$ cat src/rtl/cpu_pkg.sv
// Shared CPU-side definitions: loader state encoding and default bus widths.
package cpu_pkg;

    localparam int unsigned ADDR_W_DEF = 4;
    localparam int unsigned DATA_W_DEF = 8;

    // A length byte of zero requests a full-memory load.
    localparam bit LEN_ZERO_MEANS_DEPTH = 1'b1;

    typedef enum logic [2:0] {
        IDLE,
        LEN,
        DATA,
        WRITE,
        CSUM,
        FINISH
    } state_e;

endpackage

$ cat src/rtl/program_loader.sv
// Streams a length-prefixed program from the host into program RAM, holding the CPU in halt.
// Optional trailing checksum byte enabled by PROGRAM_LOADER_CHECKSUM_EN.
module program_loader
    import cpu_pkg::*;
#(
    parameter int unsigned ADDR_W = ADDR_W_DEF,
    parameter int unsigned DATA_W = DATA_W_DEF
) (
    input  logic              clk,
    input  logic              rst,
    input  logic              start,
    input  logic [DATA_W-1:0] in_data,
    input  logic              in_valid,
    output logic              in_ready,
    output logic              wr_en,
    output logic [ADDR_W-1:0] wr_addr,
    output logic [DATA_W-1:0] wr_data,
    output logic              cpu_halt,
    output logic              busy,
    output logic              done,
    output logic              error
);

    localparam int unsigned DEPTH = 2 ** ADDR_W;
    localparam int unsigned CNT_W = ADDR_W + 1;

`ifdef PROGRAM_LOADER_CHECKSUM_EN
    localparam state_e AFTER_LAST = CSUM;
`else
    localparam state_e AFTER_LAST = FINISH;
`endif

    state_e            state_q, state_d;
    logic [CNT_W-1:0]  count_q, count_d;
    logic [ADDR_W-1:0] addr_q, addr_d;
    logic [ADDR_W-1:0] wr_addr_q, wr_addr_d;
    logic [DATA_W-1:0] wr_data_q, wr_data_d;
    logic              error_q, error_d;
    logic              accept;
`ifdef PROGRAM_LOADER_CHECKSUM_EN
    logic [DATA_W-1:0] csum_q, csum_d;
`endif

    assign in_ready = (state_q == LEN) || (state_q == DATA) || (state_q == CSUM);
    assign accept   = in_valid && in_ready;
    assign wr_en    = (state_q == WRITE);
    assign cpu_halt = (state_q != IDLE);
    assign busy     = cpu_halt;
    assign done     = (state_q == FINISH);
    assign error    = error_q;
    assign wr_addr  = wr_addr_q;
    assign wr_data  = wr_data_q;

    always_comb begin
        state_d   = state_q;
        count_d   = count_q;
        addr_d    = addr_q;
        wr_addr_d = wr_addr_q;
        wr_data_d = wr_data_q;
        error_d   = 1'b0;
`ifdef PROGRAM_LOADER_CHECKSUM_EN
        csum_d    = csum_q;
`endif
        case (state_q)
            IDLE: begin
                if (start) begin
                    addr_d  = '0;
`ifdef PROGRAM_LOADER_CHECKSUM_EN
                    csum_d  = '0;
`endif
                    state_d = LEN;
                end
            end
            LEN: begin
                if (accept) begin
                    if (in_data == '0) begin
                        if (LEN_ZERO_MEANS_DEPTH) begin
                            count_d = CNT_W'(DEPTH);
                            state_d = DATA;
                        end else begin
                            state_d = FINISH;
                        end
                    end else if (in_data > DATA_W'(DEPTH)) begin
                        error_d = 1'b1;
                        state_d = IDLE;
                    end else begin
                        count_d = CNT_W'(in_data);
                        state_d = DATA;
                    end
                end
            end
            DATA: begin
                if (accept) begin
                    wr_data_d = in_data;
                    wr_addr_d = addr_q;
`ifdef PROGRAM_LOADER_CHECKSUM_EN
                    csum_d    = csum_q + in_data;
`endif
                    state_d   = WRITE;
                end
            end
            WRITE: begin
                addr_d  = addr_q + 1'b1;
                count_d = count_q - 1'b1;
                state_d = (count_q == CNT_W'(1)) ? AFTER_LAST : DATA;
            end
`ifdef PROGRAM_LOADER_CHECKSUM_EN
            CSUM: begin
                if (accept) begin
                    if (in_data == csum_q) begin
                        state_d = FINISH;
                    end else begin
                        error_d = 1'b1;
                        state_d = IDLE;
                    end
                end
            end
`endif
            FINISH:  state_d = IDLE;
            default: state_d = IDLE;
        endcase
    end

    always_ff @(posedge clk or negedge rst) begin
        if (!rst) begin
            state_q   <= IDLE;
            count_q   <= '0;
            addr_q    <= '0;
            wr_addr_q <= '0;
            wr_data_q <= '0;
            error_q   <= 1'b0;
`ifdef PROGRAM_LOADER_CHECKSUM_EN
            csum_q    <= '0;
`endif
        end else begin
            state_q   <= state_d;
            count_q   <= count_d;
            addr_q    <= addr_d;
            wr_addr_q <= wr_addr_d;
            wr_data_q <= wr_data_d;
            error_q   <= error_d;
`ifdef PROGRAM_LOADER_CHECKSUM_EN
            csum_q    <= csum_d;
`endif
        end
    end

endmodule

$ cat config.mk
export PLATFORM = asap7
export DESIGN_NAME = program_loader
export DESIGN_NICKNAME = d
export VERILOG_FILES = /design/src/rtl/cpu_pkg.sv /design/src/rtl/program_loader.sv
export SDC_FILE = /design/constraint.sdc
export NUM_CORES = 1
export LEC_CHECK = 0
export ABC_AREA = 0
export BUFFER_PORTS_ARGS = -buffer_cell BUFx4_ASAP7_75t_R
export CAP_MARGIN = 20
export CORE_ASPECT_RATIO = 0.5
export CORE_MARGIN = 1
export CORE_UTILIZATION = 40
export CORNER = BC
export CTS_CLUSTER_SIZE = 14
export DETAILED_ROUTE_END_ITERATION = 8
export PLACE_DENSITY_LB_ADDON = 0.08
export RECOVER_POWER = 25
export SYNTH_ARGS = -nofsm -noshare
export SYNTH_HDL_FRONTEND = slang
export SYNTH_SLANG_ARGS = --single-unit
export TNS_END_PERCENT = 5
$ cat constraint.sdc
# times in ps, capacitances in fF
create_clock -name clk -period 495 [get_ports clk]
set_input_delay 0 -clock clk [delete_from_list [all_inputs] [get_ports clk]]
set_output_delay 0 -clock clk [all_outputs]
set_load 0.5 [all_outputs]
==> metrics, run 1 <==
Initial Util 0.416; Final Core Density 0.553; RSZ-0062 raised after global routing no; CTS H-tree depth 1; Cells after Synth 148; crit share post-route 0.490; post-CTS sizing 0; Final HPWL DP 284 µm; chip height 7.03 µm; area share of the largest cell type after synthesis 0.469; post-route setup TNS 0 ps; list of most frequent post-synthesis cells DFFASRHQNx1 (25), INVx1 (23), AO21x1 (14), NOR2x1 (14), OA211x2 (8); Routability Congestion 0.505; endpoint type of the worst setup path flip-flop; final hold vios 0; leakage 13.2 nW; most common cell in the netlist DFFASRHQNx1; Seq cells post-synth 25; outcome complete, no violations; storage element area 9.48 µm²; crit path DAT around 270 ps; Required @ worst endpoint 520 ps; Pwr per Cell Area 14100 nW/µm²; post-synthesis cell area 20.2 µm²; Hold Buf Count CTS 23; ys async rst share 1.00; worst min-delay path class in -> reg; GR M2 Demand/Resource 0.140; cell depth of the worst min-delay path 4; Most Crowded Layer GR M2; cell row count 18; slew of the pin with the lowest slew margin 152 ps; I/O Buffers 29; Synth Flop Type DFFASRHQNx1; final setup fails 0; area occupied by multi-input gates 8.85 µm²; clock latency on the worst-skew pair 38 ps; Power Total 0.377 mW; die width 12.1 µm; postcts setup bufs 0; worst-path fanout max 24; total CTS buffers 3; GR Util M4 0.0223; clock sink count 25; drt pass-1 iters 2; largest net degree at the start of global routing 26; max-slew violations 0; Slew headroom 0.525; WL per Instance 1.50 µm; Synth cell types 29; root buffer cell BUFx2; M3 GRT Util 0.116; Period minus WS final about 240 ps; Syn-to-layout area delta 32.8%; GRT Total Usage 0.0596; Setup Skew 3.69 ps; Mapped Avg Cell Area between 0.1 and 0.15 µm²; first-pass GRT wire length 668 µm; Vias around 1600; Ys Warns 1; Critical Path Start Type flip-flop; share of cells above drive strength 1 0.379; DR vias/cell 6.15; Cell Area, Placed 24.6 µm²; FF-to-FF path depth 3; # nets final 237; area of the die 84.7 µm²; vias in the first global route 1530; FMAX 4120 MHz; diodes inserted 0; I/O Pins 30; Area contributors post-synth DFFASRHQNx1 (47%), AO21x1 (6.1%), NOR2x1 (6.1%), INVx1 (5.0%), OA211x2 (4.6%); drt first-iter violations 24; CTS tree built; Clock Pin Slew Worst Setup and Hold Paths 33 ps; grt total ovfl 0; max-capacitance violation count 0; Total Wirelength 389 µm; fill count 289; Crit Path Category reg -> reg; fin area 26.8 µm²; ANT nets after route 0; drt drc 0; CTS Buffer Depth 2; VDD IR-drop max 4590 µV; cell taking the most area after synthesis DFFASRHQNx1; register area share after synthesis 0.469; core footprint 48.6 µm²
-- cells in the final DEF (no fill, tap or decap), drive strengths merged --
cell	synthesis	final
OA21	6	6
AND2	4	4
INV	25	26
AND4	4	4
DFFASRHQN	25	25
XNOR2	1	1
OAI21	2	2
AND5	2	2
OA211	8	8
XOR2	1	1
AO21	15	15
OR2	2	2
NAND2	7	7
AOI211	1	1
OR4	4	4
TIEHI	1	25
NOR3	1	1
AOI21	1	1
OR5	3	3
NAND3	1	1
OR3	5	5
NOR2	14	14
BUF	8	59
AND3	7	7
-- report_power, final --
part	switching (mW)	leakage, nW	total [mW]	internal (mW)
combinational	0.0751	10.2	0.193	0.118
sequential	0.0325	2.82	0.150	0.117
clock	0.0246	0.196	0.0344	0.00977
-- cell type report --
type,count,share of cell area
sequential,25,0.353
multi-input combinational,89,0.330
timing repair buffer,56,0.184
inverter,25,0.0424
tie,25,0.0407
tap,36,0.0391
clock buffer,3,0.00815
clock inverter,1,0.00326
-- worst paths after layout --
path / endpoint / slack, ps / start
min in group asynchronous: wr_data[5]$_DFFE_PN0P_ / 5 / rst
worst max-delay path: wr_addr[1]$_DFFE_PN0P_ / 252 / state_q[1]$_DFFE_PN0P_
max in group asynchronous: state_q[1]$_DFFE_PN0P_ / 464 / rst
worst min register to register: wr_addr[3]$_DFFE_PN0P_ / 51 / wr_addr[3]$_DFFE_PN0P_
worst max register to register: wr_addr[1]$_DFFE_PN0P_ / 252 / state_q[1]$_DFFE_PN0P_
worst min-delay path: wr_data[0]$_DFFE_PN0P_ / 2 / in_data[0]
-- stage by stage --
step	instances	setup WS (ps)	hold WS [ps]
after detailed placement	229	259	8.34
final	260	252	2.17
after global placement	229	263	9.01
after floorplan	172	330	-16.9
after global routing	260	244	0.482
after CTS	256	254	0.123
-- logic make-up (layout without fill, tap and decap cells) --
group	count (synthesis)	count (layout)	share of synthesized area
flip-flops	25	25	0.469
buffers and inverters	33	85	0.0909
AO/OA/AOI/OAI	33	33	0.168
XOR/XNOR	2	2	0.0159
other	1	25	0.00216
AND/OR/NAND/NOR	54	54	0.254
-- state kept, by name, indices dropped and copies added (netlist names) --
signal,cells
count_q,5
wr_data,8
wr_addr,4
addr_q,4
error,1
state_q,3
-- layer usage --
layer	vias up	part of all wire	wire length, µm
M6	0	0	0
M4	23	0.072	28
M2	865	0.43	166
M5	0	0.031	12
M1	623	-	-
M3	87	0.47	181
M7	-	0	0
-- worst max-delay path: stages, from the launching register on --
cell and delay, ps:
DFFASRHQNx1 74, INVx1 33, AND4x1 86, OA21x2 32
Power figures use the tool's default switching activity.
==> run 2: changes to the inputs <==
Clock period 495 ps to 220 ps, I/O delays scaled along.
==> run 2 against run 1 <==
Compared with the run above: via count shrank 1.4%; cell count is the same; sequential power grew 120%; critical path depth is the same; utilization grew 0.21 points; sequential share of layout area shrank 0.13 points; die area is the same; critical endpoint is now wr_en; highest routed layer unchanged.
==> metrics, run 2 (synthesis gave the netlist of run 1 again) <==
final hold vios 0 (unchanged); VDD IR-drop max 9600 µV (+110%); Largest register FFs 8 (unchanged); Syn-to-layout area delta 33.3%; drt drc 0 (unchanged); clock latency on the worst-skew pair 39 ps (about the same); Total Wirelength 407 µm (+4.6%); I/O Buffers 29 (unchanged); crit path DAT 203 ps (-65 ps); Flop pwr share 0.382 (-0.015); root buffer cell BUFx2; drt pass-1 iters 2 (unchanged); WL per Instance 1.57 µm (+4.6%); outcome complete, no violations; diodes inserted 0 (unchanged); I/O Pins 30 (unchanged); Pwr per Cell Area 31900 nW/µm² (+130%); vias in the first global route 1525 (-0.33%); Clock Pin Slew Worst Setup and Hold Paths 35 ps (+2 ps); power share of the clock group 0.094 (+0.003); GRT Total Usage 0.0617 (+0.00215); endpoint type of the worst setup path output port; share of total power in combinational logic 0.525 (+0.013); commonest non-fill, non-tap cell in the layout BUFx4; leakage 13.6 nW (+2.6%); fin worst setup slack 16.8 ps (-236 ps); ANT nets after route 0 (unchanged); largest net degree at the start of global routing 26 (unchanged); CTS tree built; DR vias/cell 6.06 (-1.4%); Routability Congestion 0.502 (-0.65%); Setup Skew 4.39 ps (+0.700 ps); max-slew violations 0 (unchanged); Pint 0.558 mW (+130%); Initial Util 0.416 (unchanged); Required @ worst endpoint 220 ps (-300 ps); NetSw 0.303 mW (+130%); most frequent cells in the layout BUFx4 (29), BUFx2 (27), DFFASRHQNx1 (25), TIEHIx1 (25), INVx1 (23); cell row count 18 (unchanged); switching part of the total power 0.352 (+0.00155); Vias 1576 (-1.4%); Fin Hold WS 0.540 ps (-1.63 ps); CTS Buffer Depth 2 (unchanged); Critical Path Start Type flip-flop; worst min-delay path class in -> reg; clock sink count 25 (unchanged); total CTS buffers 3 (unchanged); Slew headroom 0.739 (+0.214); worst-path fanout max 11 (-54%); drt first-iter violations 55 (+130%); share of cells above drive strength 1 0.379 (unchanged); Final HPWL DP 292 µm (+2.7%); first-pass GRT wire length 689 µm (+3.1%); max-capacitance violation count 0 (unchanged); # nets final 237 (unchanged); crit share post-route 0.923; Period minus WS final 203 ps; DP Worst Slack 34.1 ps (-225 ps); area of the die 84.7 µm² (unchanged); chip height 7.03 µm (unchanged); final setup fails 0 (unchanged); FMAX 4920 MHz; core footprint 48.6 µm² (unchanged); grt total ovfl 0 (unchanged); die width 12.1 µm (unchanged); CTS H-tree depth 1 (unchanged); slew of the pin with the lowest slew margin 83.4 ps (-68.5 ps); RSZ-0062 raised after global routing no; post-route setup TNS 0 ps (unchanged); Crit Path Category reg -> out; post-CTS sizing 0 (unchanged)
run 2: cell types whose count changed in the layout (fill, tap and decap cells not counted):
cell    delta
BUFx6f     +1
BUFx3      +2
BUFx2      -3
run 2: final cells by class:
cell class	count	area, µm²
clock buffer	3	0.219
clock inverter	1	0.0875
fill	267	21.6
timing repair buffer	56	5.03
sequential	25	9.48
inverter	25	1.14
tap	36	1.05
tie	25	1.09
multi-input combinational	89	8.85
run 2: power groups by stage:
stage / registers, mW / clock network [mW] / logic (mW)
finish: 0.328 / 0.0806 / 0.451
global route: 0.334 / 0.0863 / 0.475
CTS: 0.329 / 0.0828 / 0.454
detailed placement: 0.333 / 0 / 0.433
global placement: 0.334 / 0 / 0.431
floorplan: 0.320 / 0 / 0.307
run 2: timing repair:
action / 4_1_cts / 5_1_grt
endpoints found under the hold margin: 38 / 0
hold buffers: 24 / 0
setup buffers: 0 / 0
run 2: through the flow:
stage	power, mW	area, µm²	cells	util
after floorplan	0.627	21.3	172	-
after global placement	0.765	24.9	232	0.513
after detailed placement	0.766	24.9	232	0.513
after CTS	0.865	26.9	260	0.555
after global routing	0.896	26.9	260	0.555
final	0.860	26.9	260	0.555
run 2: final timing paths:
path / from / end / slack [ps] / cells past startpoint
worst max-delay path: state_q[0]$_DFFE_PN0P_ / wr_en / 17 / 3
worst min-delay path: in_data[6] / wr_data[6]$_DFFE_PN0P_ / 0.5 / 4
worst max register to register: state_q[0]$_DFFE_PN0P_ / wr_data[7]$_DFFE_PN0P_ / 24 / 4
worst min register to register: wr_addr[1]$_DFFE_PN0P_ / wr_addr[1]$_DFFE_PN0P_ / 51 / 2
max in group asynchronous: rst / addr_q[0]$_DFFE_PN0P_ / 191 / 4
min in group asynchronous: rst / wr_data[7]$_DFFE_PN0P_ / 7 / 4
run 2: layer usage:
metal	up-vias	wire [µm]	GRT usage
M7	-	0	0
M6	0	0	0
M5	0	17	0.0142
M4	21	29	0.0228
M3	68	188	0.116
M2	864	172	0.149
M1	623	-	-
run 2: worst max-delay path, stage by stage, from the launching register on:
cell and delay, ps:
DFFASRHQNx1 69, OR3x1 51, INVx3 20, BUFx4 22
